===== src/rtl/pulse_stretch_pkg.sv =====
// Shared types and helpers for the pulse stretcher: FSM state encoding and
// the width of the counter shared by the ON and OFF phases.
package pulse_stretch_pkg;

    typedef enum logic [1:0] {ST_IDLE, ST_ON, ST_OFF} ps_state_t;

    function automatic int cntr_width(input int hold_l2, input int gap_l2);
        int w;
        w = (hold_l2 > gap_l2) ? hold_l2 : gap_l2;
        return (w < 1) ? 1 : w;
    endfunction

endpackage


===== src/rtl/term_cntr.sv =====
// Up-counter with synchronous clear and enable; o_tc flags that the count
// equals the caller-supplied terminal value.
module term_cntr
    import pulse_stretch_pkg::*;
#(
    parameter int W = 4
) (
    input  logic         i_clk,
    input  logic         reset,
    input  logic         i_clr,
    input  logic         i_en,
    input  logic [W-1:0] i_tc_val,
    output logic [W-1:0] o_cnt,
    output logic         o_tc
);

    always_ff @(posedge i_clk or posedge reset) begin
        if (reset) begin
            o_cnt <= '0;
        end else if (i_clr) begin
            o_cnt <= '0;
        end else if (i_en) begin
            o_cnt <= o_cnt + W'(1);
        end
    end

    assign o_tc = (o_cnt == i_tc_val);

endmodule


===== src/rtl/pulse_stretch.sv =====
// Stretches single-cycle event pulses into fixed-length blinks with a
// mandatory low gap; events arriving during a blink are queued as a count.
module pulse_stretch
    import pulse_stretch_pkg::*;
#(
    parameter int HOLD_CYCLES_L2 = 10,
    parameter int GAP_CYCLES_L2  = 10,
    parameter int PEND_W         = 3
) (
    input  logic              i_clk,
    input  logic              reset,
    input  logic              i_pulse,
    input  logic              i_clr_ovf,
    output logic              o_dout,
    output logic              o_busy,
    output logic              o_start,
    output logic              o_done,
    output logic [PEND_W-1:0] o_pending,
    output logic              o_overflow
);

    localparam int CW = cntr_width(HOLD_CYCLES_L2, GAP_CYCLES_L2);
    localparam logic [CW-1:0] HOLD_TC   = CW'((64'd1 << HOLD_CYCLES_L2) - 64'd1);
    localparam logic [CW-1:0] GAP_TC    = CW'((64'd1 << GAP_CYCLES_L2) - 64'd1);
    localparam logic [CW-1:0] GAP_TC_M1 = GAP_TC - CW'(1);
    localparam logic [PEND_W-1:0] PEND_MAX = '1;

    ps_state_t         state, state_d;
    logic [CW-1:0]     cnt, tc_val;
    logic              tc;
    logic              has_pend, can_start, consume, enqueue, ovf_set;
    logic [PEND_W-1:0] pend_d;
    logic              ovf_d, done_d, start_d;

    term_cntr #(.W(CW)) u_cntr (
        .i_clk    (i_clk),
        .reset    (reset),
        .i_clr    (state_d != state),
        .i_en     (state != ST_IDLE),
        .i_tc_val (tc_val),
        .o_cnt    (cnt),
        .o_tc     (tc)
    );

    always_comb begin
        tc_val    = (state == ST_OFF) ? GAP_TC : HOLD_TC;
        has_pend  = (o_pending != '0);
        can_start = (state == ST_IDLE) || ((state == ST_OFF) && tc);
        state_d   = state;
        case (state)
            ST_IDLE: if (i_pulse || has_pend) state_d = ST_ON;
            ST_ON:   if (tc) state_d = ST_OFF;
            ST_OFF:  if (tc) state_d = (has_pend || i_pulse) ? ST_ON : ST_IDLE;
            default: state_d = ST_IDLE;
        endcase

        // A queued event always has priority over a fresh pulse at a start point;
        // the fresh pulse is then queued in its place.
        consume = can_start && has_pend;
        enqueue = i_pulse && !(can_start && !has_pend);
        ovf_set = enqueue && !consume && (o_pending == PEND_MAX);
        pend_d  = o_pending;
        if (enqueue && !consume && !ovf_set) begin
            pend_d = o_pending + PEND_W'(1);
        end else if (consume && !enqueue) begin
            pend_d = o_pending - PEND_W'(1);
        end
        ovf_d = ovf_set ? 1'b1 : (i_clr_ovf ? 1'b0 : o_overflow);

        // Outputs are registered, so done/start are decoded one cycle ahead.
        start_d = (state_d == ST_ON) && (state != ST_ON);
        done_d  = (state_d == ST_OFF) &&
                  ((state != ST_OFF) ? (GAP_CYCLES_L2 == 0) : (cnt == GAP_TC_M1));
    end

    always_ff @(posedge i_clk or posedge reset) begin
        if (reset) begin
            state      <= ST_IDLE;
            o_dout     <= 1'b0;
            o_busy     <= 1'b0;
            o_start    <= 1'b0;
            o_done     <= 1'b0;
            o_pending  <= '0;
            o_overflow <= 1'b0;
        end else begin
            state      <= state_d;
            o_dout     <= (state_d == ST_ON);
            o_busy     <= (state_d != ST_IDLE);
            o_start    <= start_d;
            o_done     <= done_d;
            o_pending  <= pend_d;
            o_overflow <= ovf_d;
        end
    end

endmodule


===== config.mk =====
export PLATFORM = ihp-sg13g2
export DESIGN_NAME = pulse_stretch
export DESIGN_NICKNAME = d
export VERILOG_FILES = /design/src/rtl/pulse_stretch_pkg.sv /design/src/rtl/term_cntr.sv /design/src/rtl/pulse_stretch.sv
export SDC_FILE = /design/constraint.sdc
export NUM_CORES = 1
export LEC_CHECK = 0
export BUFFER_PORTS_ARGS = -buffer_cell sg13g2_buf_4
export CORE_AREA = 24 24 87 90
export DETAILED_ROUTE_END_ITERATION = 10
export DIE_AREA = 0 0 111 114
export GPL_TIMING_DRIVEN = 0
export PLACE_DENSITY = 0.81
export REMOVE_ABC_BUFFERS = 1
export SETUP_SLACK_MARGIN = 0.02
export SYNTH_ARGS = -nofsm -noshare
export SYNTH_HDL_FRONTEND = slang
export SYNTH_HIERARCHICAL = 1
export SYNTH_SLANG_ARGS = --single-unit

===== constraint.sdc =====
create_clock -name i_clk -period 1.6 [get_ports i_clk]
set_input_delay 0.16 -clock i_clk [delete_from_list [all_inputs] [get_ports i_clk]]
set_output_delay 0.16 -clock i_clk [all_outputs]
set_load 0.02 [all_outputs]

==> flow_metrics.py, run 1 <==
metrics = {
    "hold_path": {
        "hold_path.class": "in -> reg",
        "holdPathStages": 3,
        "min-delay-start": "i_clr_ovf",
        "hold_path_end": "o_overflow",
    },
    "floorplanning": {
        "start_util": 0.515,
        "fp.coreArea_mm2": 0.00380,
        "fp.dieArea_mm2": 0.0127,
        "ios": 12,
        "num_rows": 16,
        "die_y_um": 114,
        "taps": 0,
        "die_w_um": 111,
    },
    "global_routing": {
        "antenna_found_initial": 0,
        "grt_pass1_wl_um": 5720,
        "grt_pass1_vias": 933,
        "grt_overflow_total": 0,
        "grt_max_degree": 9,
        "track_usage": 0.0405,
    },
    "clock_network": {
        "clkTransAtPathRegs_ps": 60,
        "cts_sinks": 19,
        "clock_latency_ps": 180,
        "clock_path_buffers": 2,
        "cts_tree": "done",
        "cts_buffers": 5,
        "cts-root-buf": "buf_2",
        "htreeDepth": 2,
    },
    "finish": {
        "drive_above_1_share": 0.191,
        "nNetsFinal": 162,
        "area_growth_pct": 19.6,
        "finish.instance_area_mm2": 0.00234,
        "diodes": 0,
    },
    "timing": {
        "fmax_mhz": 664,
        "hold_slack_ps": 185,
        "hold_violations": 0,
        "final.min_clock_period_ps": 1510,
        "worst_pin_slew_ps": 287,
        "period_share": 0.942,
        "setup_viol": 0,
        "slew-limit-headroom": 0.886,
        "fin_worst_skew_ps": 6.78,
        "drv_fanout": 0,
        "finalMaxSlewViolations": 0,
    },
    "synthesis": {
        "seq_area_frac_synth": 0.475,
        "yosysWarnings": 4,
        "syn_inst": 120,
        "ys_types": 26,
        "syn_area_mm2": 0.00196,
        "syn_avg_cell_area_um2": 16.3,
        "ys_ff_latch": 19,
        "synth_ff_type": "dfrbpq_1",
    },
    "setup_path": {
        "start_kind": "flop",
        "r2r_end": "o_pending[1]",
        "reg2reg_depth": 9,
        "reg2reg_setup_slack_ps": 90,
        "r2r_start": "u_cntr/o_cnt[3]",
        "critPathBufInv": 2,
        "cpPeakStageDelay_ps": 250,
        "worstPathArrival_ps": 1550,
        "end_kind": "flop",
        "cp_cell_sequence": "xnor2_1 > nand4_1 > nor4_2 > buf_2 > nor2b_2 > o21ai_1 > buf_2 > o21ai_1 > a221oi_1",
        "critPathMaxFanout": 8,
        "cp_data_required_time_ps": 1640,
        "cp_top_family": "simple AND/OR/NAND/NOR gates",
        "crit_path_top_delay_cell": "dfrbpq_2",
        "crit_type": "reg -> reg",
    },
    "power_and_ir_drop": {
        "p_leak_uw": 0.104,
        "power.density_mw_per_mm2": 550,
        "peakVddDrop_v": 0.00562,
    },
    "routing": {
        "wl_metal4_um": 141,
        "ant_nets": 0,
        "route.detailed.drc": 0,
        "routed-wl-metal3_um": 1320,
        "firstDrtPassIters": 4,
        "routed_via_density": 6.00,
        "first_iter_violations": 41,
        "totalWireLength_um": 3350,
        "avgRoutedWirePerCell_um": 21.3,
        "dr_total_vias": 942,
        "wirelength_metal2_um": 1860,
    },
    "placement": {
        "dp.final_hpwl_um": 2570,
        "place_area_mm2": 0.00223,
        "numPortBuffers": 11,
        "gp_congestion": 0.496,
    },
    "run_status": {
        "outcome": "completed",
    },
    "run": {
        "max_cap_viol_count": 0,
    },
}
-- cell type report --
type	count	area [um2]
Fill cell	197	1460
Multi-Input combinational cell	90	974
Sequential cell	19	940
Timing Repair Buffer	23	254
Tie cell	10	72.6
Inverter	9	49.0
Clock buffer	5	45.4
Clock inverter	1	5.44
-- how the worst max path moves through the flow --
stage | from | to | cells past startpoint
5_1_grt | u_cntr/o_cnt[9] | o_pending[1] | 9
4_1_cts | u_cntr/o_cnt[3] | u_cntr/o_cnt[6] | 9
3_3_place_gp | u_cntr/o_cnt[3] | u_cntr/o_cnt[9] | 7
6_report | u_cntr/o_cnt[3] | o_pending[1] | 9
3_5_place_dp | u_cntr/o_cnt[3] | u_cntr/o_cnt[6] | 9
2_1_floorplan | u_cntr/o_cnt[3] | u_cntr/o_cnt[9] | 7
-- registers in the layout, summed over array words and instances, names as in the netlist --
register      flops
u_cntr/o_cnt     10
o_pending         3
state             2
o_busy            1
o_done            1
o_overflow        1
o_start           1
-- timing repair --
item,CTS,global route
gates resized for setup,1,7
endpoints found under the setup margin,11,9
hold buffers,0,0
setup buffers,2,3
gates cloned,0,0
pin swaps,1,4
-- metal layers --
| layer | part of all wire | GRT usage | vias up |
|---|---|---|---|
| Metal5 | 0.0069 | 0 | - |
| Metal4 | 0.042 | 0 | 3 |
| Metal3 | 0.39 | 0.0577 | 35 |
| Metal2 | 0.56 | 0.112 | 410 |
| Metal1 | - | - | 494 |
-- cell usage after synthesis, types with 2 or more instances --
library cell / count / share of area
a21oi_1: 5 / 0.023
a221oi_1: 2 / 0.015
and3_1: 2 / 0.013
dfrbpq_1: 19 / 0.48
inv_1: 9 / 0.025
mux2_1: 4 / 0.037
nand2_1: 7 / 0.026
nand2b_1: 3 / 0.014
nand3_1: 4 / 0.019
nand3b_1: 2 / 0.013
nand4_1: 7 / 0.039
nor2_1: 10 / 0.037
nor2b_1: 4 / 0.019
nor3_1: 4 / 0.019
nor4_1: 3 / 0.017
o21ai_1: 11 / 0.051
or2_1: 3 / 0.014
xnor2_1: 10 / 0.074
xor2_1: 4 / 0.030
-- cells in the final DEF, fill, tap and decap left out --
cell      synthesis  routed
nor3_1            4       4
nand4_1           7       7
mux2_1            4       4
nor2b_2           1       1
buf_1             1       8
nor2b_1           4       4
xor2_1            4       4
nand2b_1          3       3
nor4_1            3       2
and3_1            2       2
nor4_2            0       1
tiehi             1      10
or2_1             3       3
and4_2            1       1
a221oi_1          2       2
nand2b_2          1       1
nor2_1           10      10
or2_2             1       1
buf_2             0       9
buf_4             0      11
xnor2_1          10      10
dfrbpq_1         19      14
or3_1             1       1
a21oi_1           5       5
nand2_1           7       7
dfrbpq_2          0       5
o21ai_1          11      11
nand3_1           4       4
inv_1             9      10
nand3b_1          2       2
-- report_power, final --
part	total, uW	switching, uW	internal, uW
logic	276	130	145
registers	855	90.6	764
clock network	157	92.9	63.9
-- worst register-to-register path, stage by stage (launching register included) --
cell and delay, ps:
dfrbpq_2 250, xnor2_1 120, nand4_1 180, nor4_2 180, buf_2 140, nor2b_2 50
o21ai_1 140, buf_2 130, o21ai_1 70, a221oi_1 120
-- kinds of logic after synthesis --
family          after synthesis  synth area share
simple gates                 54             0.262
flops                        19             0.475
compound gates               18            0.0890
xor+xnor                     14             0.104
buf+inv                      10            0.0287
mux                           4            0.0371
other cells                   1           0.00371
-- through the flow --
step / worst slack [ps] / power (uW) / util / instances / setup TNS [ps]
5_1_grt: -29.4 / 1360 / 0.615 / 157 / -29.4
6_report: 93.1 / 1290 / 0.615 / 157 / 0
3_5_place_dp: -172 / 1110 / 0.585 / 146 / -771
3_3_place_gp: -160 / 1080 / 0.572 / 139 / -812
2_1_floorplan: 91.8 / 1040 / - / 128 / 0
4_1_cts: 45.3 / 1270 / 0.606 / 154 / 0
No activity file was read; power rests on OpenSTA's default activity.
==> run 2: changes to the inputs <==
--- a/config.mk
+++ b/config.mk
@@ -5,6 +5,7 @@
 export SDC_FILE = /design/constraint.sdc
 export NUM_CORES = 1
 export LEC_CHECK = 0
+export ABC_AREA = 1
 export BUFFER_PORTS_ARGS = -buffer_cell sg13g2_buf_4
 export CORE_AREA = 24 24 87 90
 export DETAILED_ROUTE_END_ITERATION = 10
==> constraint.sdc (replaced) <==
create_clock -name i_clk -period 1.4 [get_ports i_clk]
set_input_delay 0.14 -clock i_clk [delete_from_list [all_inputs] [get_ports i_clk]]
set_output_delay 0.14 -clock i_clk [all_outputs]
set_load 0.02 [all_outputs]
==> run 2 against run 1 <==
Largest power group unchanged. Flip-flop and latch count unchanged. Highest routed layer unchanged. Area after synthesis shrank 0.28%. Worst setup slack gained 2.1 ps. Final cell count up 13%. Largest cell class is now sequential cells. Combinational power rose by 130%.
==> flow_metrics.py, run 2 <==
metrics = {
    "power_and_ir_drop": {
        "peakVddDrop_v": 0.00374,
        "p_leak_uw": 0.103,
        "p_seq_frac": 0.583,
        "p_clk_frac": 0.094,
        "power.switching_uw": 572,
        "switching_share": 0.291,
        "power.density_mw_per_mm2": 826,
        "power_uw": 1970,
        "p_int_uw": 1400,
        "combinationalPowerShare": 0.323,
    },
    "setup_path": {
        "cp_data_required_time_ps": 1470,
        "end_kind": "flop",
        "cpPeakStageDelay_ps": 220,
        "crit_type": "reg -> reg",
        "crit_path_top_delay_cell": "dfrbpq_2",
        "start_kind": "flop",
        "worstPathArrival_ps": 1370,
        "critPathMaxFanout": 4,
        "cp_cell_sequence": "xor2_1 > nor3_1 > nand3_1 > nor2_2 > inv_4 > nand2_2 > nand2_2 > nand2_2 > nor2b_2 > nand3_1 > nand2b_2 > nand2_2 > nand2_1 > nand2_1",
        "cp_common_cell": "nand2_2",
    },
    "finish": {
        "largest_register_ffs": 10,
        "reg_top3": "u_cntr/o_cnt (10), o_pending (3), state (2)",
        "nNetsFinal": 182,
        "final_common_cell": "nand2_1",
        "multiInputGateArea_um2": 920,
        "area_growth_pct": 21.9,
        "drive_above_1_share": 0.232,
        "top_register": "u_cntr/o_cnt",
        "register_area_um2": 943,
        "diodes": 0,
        "layout_common_cells": "21 x nand2_1, 17 x inv_1, 13 x buf_1",
        "nFillCells": 193,
    },
    "timing": {
        "grt_setup_unrepaired": "true",
        "worst_pin_slew_ps": 235,
        "final.min_clock_period_ps": 1300,
        "slew-limit-headroom": 0.906,
        "finalMaxSlewViolations": 0,
        "hold_slack_ps": 106,
        "fin_worst_skew_ps": 12.0,
        "period_share": 0.932,
        "fmax_mhz": 766,
        "drv_fanout": 0,
        "hold_violations": 0,
        "setup_viol": 0,
    },
    "clock_network": {
        "cts-root-buf": "buf_2",
        "htreeDepth": 2,
        "clkTransAtPathRegs_ps": 60,
        "cts_buffers": 5,
        "clock_latency_ps": 190,
        "clock_path_buffers": 2,
        "cts_tree": "done",
        "cts_hold_buf": 0,
        "cts_sinks": 19,
    },
    "placement": {
        "gp_congestion": 0.489,
        "numPortBuffers": 11,
        "dp.final_hpwl_um": 2370,
    },
    "global_routing": {
        "grt_overflow_total": 0,
        "antenna_found_initial": 0,
        "grt_max_degree": 9,
        "grt_pass1_wl_um": 5170,
        "grt_pass1_vias": 886,
        "track_usage": 0.0370,
    },
    "floorplanning": {
        "ios": 12,
        "taps": 0,
        "fp.dieArea_mm2": 0.0127,
        "die_y_um": 114,
        "start_util": 0.513,
        "die_w_um": 111,
        "fp.coreArea_mm2": 0.00380,
        "num_rows": 16,
    },
    "synthesis": {
        "seq_area_frac_synth": 0.477,
        "synth.most_common_cell": "nand2_1",
        "syn_inst": 135,
        "synth_top_cells_by_area": "dfrbpq_1 48%, nand2_1 8.2%, nand3_1 5.1%",
        "ys_ff_latch": 19,
        "yosys.area.top_type_share": 0.477,
        "syn_area_mm2": 0.00195,
        "yosysTopAreaCell": "dfrbpq_1",
        "synth_common_cells": "22 x nand2_1, 19 x dfrbpq_1, 16 x inv_1, 13 x nor2_1",
        "synth_ff_type": "dfrbpq_1",
        "yosysWarnings": 4,
        "ys_types": 21,
        "syn_avg_cell_area_um2": 14.5,
    },
    "run": {
        "max_cap_viol_count": 0,
    },
    "routing": {
        "ant_nets": 0,
        "avgRoutedWirePerCell_um": 18.2,
        "routed_via_density": 5.37,
        "route.detailed.drc": 0,
        "first_iter_violations": 42,
        "dr_total_vias": 951,
        "totalWireLength_um": 3220,
        "firstDrtPassIters": 4,
    },
    "run_status": {
        "outcome": "completed",
    },
    "hold_path": {
        "hold_path.class": "in -> reg",
    },
}
[run 2: worst paths after layout]
| path | depth (start not counted) | from | slack (ps) | endpoint |
|---|---|---|---|---|
| min in group asynchronous | 2 | reset | 190 | o_start |
| setup reg to reg | 14 | u_cntr/o_cnt[6] | 100 | o_pending[2] |
| setup / recovery | 14 | u_cntr/o_cnt[6] | 100 | o_pending[2] |
| hold reg to reg | 2 | o_overflow | 320 | o_overflow |
| max in group asynchronous | 3 | reset | 880 | u_cntr/o_cnt[0] |
| hold / removal | 2 | i_clr_ovf | 110 | o_overflow |
[run 2: cell type report]
class,count,share of cell area
Timing Repair Buffer,25,0.111
Tie cell,12,0.0366
Inverter,19,0.0488
Clock buffer,5,0.0191
Sequential cell,19,0.396
Multi-Input combinational cell,96,0.386
Clock inverter,1,0.00229
[run 2: kinds of logic (layout without fill, tap and decap cells)]
family / Yosys count / in the layout / synth area share
and+or+nand+nor: 80 / 80 / 0.361
xor gates and xnor gates: 9 / 9 / 0.0669
DFF: 19 / 19 / 0.477
AOI/OAI and AO/OA: 7 / 7 / 0.0325
buffers and inverters: 19 / 50 / 0.0595
other: 1 / 12 / 0.00372
[run 2: critical path, delay by kind of cell (launching register included)]
kind	cells	cell delay [ps]
XOR/XNOR	1	70
flip-flops	1	220
buffers and inverters	1	40
AND/OR/NAND/NOR	12	860
[run 2: power by group through the flow]
stage / clock network (uW) / logic, uW / registers [uW]
after detailed placement: 0 / 569 / 1150
final: 185 / 636 / 1150
after global routing: 217 / 717 / 1170
after global placement: 0 / 550 / 1140
after floorplan: 0 / 385 / 1150
after CTS: 193 / 577 / 1140
[run 2: per-stage QoR]
| step | std cells | TNS (ps) | worst slack [ps] | utilization | instance area (um2) |
|---|---|---|---|---|---|
| final | 177 | 0 | 95.2 | 0.626 | 2380 |
| after floorplan | 146 | 0 | 107 | - | 2030 |
| after global placement | 157 | -1190 | -221 | 0.576 | 2190 |
| after CTS | 166 | 0 | 42.8 | 0.599 | 2280 |
| after detailed placement | 159 | -1500 | -248 | 0.580 | 2210 |
| after global routing | 177 | -60.5 | -32.0 | 0.626 | 2380 |
[run 2: per-layer routing]
| layer | track usage | routed length [um] | vias to the layer above |
|---|---|---|---|
| Metal5 | 0 | 16 | - |
| Metal4 | 0 | 97 | 2 |
| Metal3 | 0.0577 | 1360 | 25 |
| Metal2 | 0.0953 | 1740 | 403 |
| Metal1 | - | - | 521 |
[run 2: what timing repair did]
| action | CTS | global route |
|---|---|---|
| setup buffers | 1 | 11 |
| resized for setup | 2 | 9 |
| endpoints found under the setup margin | 11 | 8 |
| pin swaps | 1 | 8 |
==> run 3: changes to the inputs <==
--- a/config.mk
+++ b/config.mk
@@ -11,7 +11,7 @@
 export DETAILED_ROUTE_END_ITERATION = 10
 export DIE_AREA = 0 0 111 114
 export GPL_TIMING_DRIVEN = 0
-export PLACE_DENSITY = 0.81
+export PLACE_DENSITY = 0.84
 export REMOVE_ABC_BUFFERS = 1
 export SETUP_SLACK_MARGIN = 0.02
 export SYNTH_ARGS = -nofsm -noshare
==> constraint.sdc (replaced) <==
create_clock -name i_clk -period 1.2 [get_ports i_clk]
set_input_delay 0.12 -clock i_clk [delete_from_list [all_inputs] [get_ports i_clk]]
set_output_delay 0.12 -clock i_clk [all_outputs]
set_load 0.02 [all_outputs]
==> run 3 against run 2 <==
The flow now finishes with violations (negative setup slack). Non-clock buffer count rose by 9. Die area unchanged. Sequential power is 15% higher. Via count up 11%. Critical path type unchanged. Largest cell class is now multi-input combinational cells.
==> flow_metrics.py, run 3 (same netlist as run 2, synthesis figures left out) <==
metrics = {
    "routing": {
        "routed_via_density": 5.68,
        "totalWireLength_um": 3820,
        "route.detailed.drc": 0,
        "ant_nets": 0,
        "avgRoutedWirePerCell_um": 20.5,
        "dr_total_vias": 1056,
        "first_iter_violations": 70,
        "firstDrtPassIters": 4,
    },
    "floorplanning": {
        "taps": 0,
        "fp.coreArea_mm2": 0.00380,
        "fp.dieArea_mm2": 0.0127,
        "num_rows": 16,
        "die_w_um": 111,
        "start_util": 0.513,
        "die_y_um": 114,
        "ios": 12,
    },
    "timing": {
        "layout_setup_ws_ps": -176,
        "fmax_mhz": 727,
        "slew-limit-headroom": 0.898,
        "finalMaxSlewViolations": 0,
        "worst_pin_slew_ps": 255,
        "hold_violations": 0,
        "period_share": 1.15,
        "hold_slack_ps": 84.5,
        "fin_worst_skew_ps": 6.85,
        "setup_viol": 14,
        "drv_fanout": 0,
        "final.min_clock_period_ps": 1380,
        "grt_setup_unrepaired": "true",
    },
    "setup_path": {
        "cp_data_required_time_ps": 1280,
        "start_kind": "flop",
        "cpPeakStageDelay_ps": 200,
        "crit_path_top_delay_cell": "dfrbpq_2",
        "reg2reg_depth": 16,
        "startpoint": "u_cntr/o_cnt[0]",
        "r2r_start": "u_cntr/o_cnt[0]",
        "critPathBufInv": 2,
        "cp.depth": 16,
        "end_kind": "flop",
        "worstPathArrival_ps": 1460,
        "cp_cell_sequence": "xor2_1 > nor3_2 > nand3_1 > nor2_2 > inv_4 > nand2_2 > nand2_2 > nand2_2 > buf_1 > nor2b_2 > o21ai_1 > nand2_1 > nand2_2 > nand2_2 > nand2_2 > nand2_2",
        "critPathMaxFanout": 4,
        "cp_top_family": "simple AND/OR/NAND/NOR gates",
        "crit_type": "reg -> reg",
        "cp_common_cell": "nand2_2",
    },
    "clock_network": {
        "cts_sinks": 19,
        "cts_buffers": 5,
        "clkTransAtPathRegs_ps": 60,
        "htreeDepth": 2,
        "cts_hold_buf": 0,
        "cts-root-buf": "buf_2",
        "clock_latency_ps": 190,
        "clock_path_buffers": 2,
        "cts_tree": "done",
    },
    "global_routing": {
        "track_usage": 0.0403,
        "grt_overflow_total": 0,
        "grt_pass1_vias": 946,
        "grt_max_degree": 9,
        "antenna_found_initial": 0,
        "grt_pass1_wl_um": 5630,
    },
    "finish": {
        "final_util": 0.655,
        "area_growth_pct": 27.5,
        "reg_top3": "u_cntr/o_cnt (10), o_pending (3), state (2)",
        "drive_above_1_share": 0.280,
        "layout_common_cells": "22 x buf_1, 16 x inv_1, 16 x nand2_1",
        "final_common_cell": "buf_1",
        "nNetsFinal": 191,
        "nFillCells": 185,
        "diodes": 0,
        "largest_register_ffs": 10,
        "top_register": "u_cntr/o_cnt",
    },
    "run": {
        "max_cap_viol_count": 0,
    },
    "placement": {
        "numPortBuffers": 11,
        "gp_congestion": 0.506,
        "dp.final_hpwl_um": 2550,
    },
    "power_and_ir_drop": {
        "power.density_mw_per_mm2": 969,
        "peakVddDrop_v": 0.00612,
        "p_leak_uw": 0.0983,
    },
    "run_status": {
        "outcome": "finished with violations",
        "violations": "negative setup slack",
    },
    "hold_path": {
        "min-delay-start": "i_clr_ovf",
        "holdPathStages": 2,
        "hold_path.class": "in -> reg",
    },
}
## run 3: power breakdown
part	switching [uW]	internal, uW
registers	132	1190
logic	478	399
clock network	132	85.3
## run 3: final cells by class
cell class                      count  area, um2  area share
Tie cell                           12       87.1      0.0350
Clock buffer                        5       45.4      0.0182
Inverter                           19        118      0.0474
Timing Repair Buffer               34        328       0.132
Sequential cell                    19        949       0.381
Clock inverter                      1       5.44     0.00219
Multi-Input combinational cell     96        956       0.384
## run 3: routing by layer
metal	up-vias	global-route usage	part of all wire	wire [um]
Metal2	469	0.110	0.55	2080
Metal1	537	-	-	-
Metal5	-	0	0.0068	26
Metal3	48	0.0574	0.40	1530
Metal4	2	0.00154	0.047	178
## run 3: metrics by stage
stage	instances	TNS [ps]	setup WS [ps]	power [uW]	instance area, um2
global placement	157	-3230	-387	1980	2190
global route	186	-2030	-281	2550	2490
detailed placement	159	-3600	-406	2010	2210
CTS	174	-144	-70.7	2300	2360
finish	186	-653	-176	2410	2490
floorplan	146	-452	-92.8	1790	2030
## run 3: repair_timing
| action | in CTS | in global routing |
|---|---|---|
| setup buffers | 9 | 12 |
| gates cloned | 0 | 0 |
| endpoints found under the setup margin | 14 | 16 |
| pin swaps | 6 | 12 |
| resized for setup | 13 | 10 |
## run 3: path summary, 6_finish.rpt
check	to	slack (ps)
max	o_pending[1]	-180
min	o_overflow	80
max reg2reg	o_pending[1]	-180
min reg2reg	o_overflow	320
max in group asynchronous	u_cntr/o_cnt[1]	670
min in group asynchronous	o_pending[2]	140
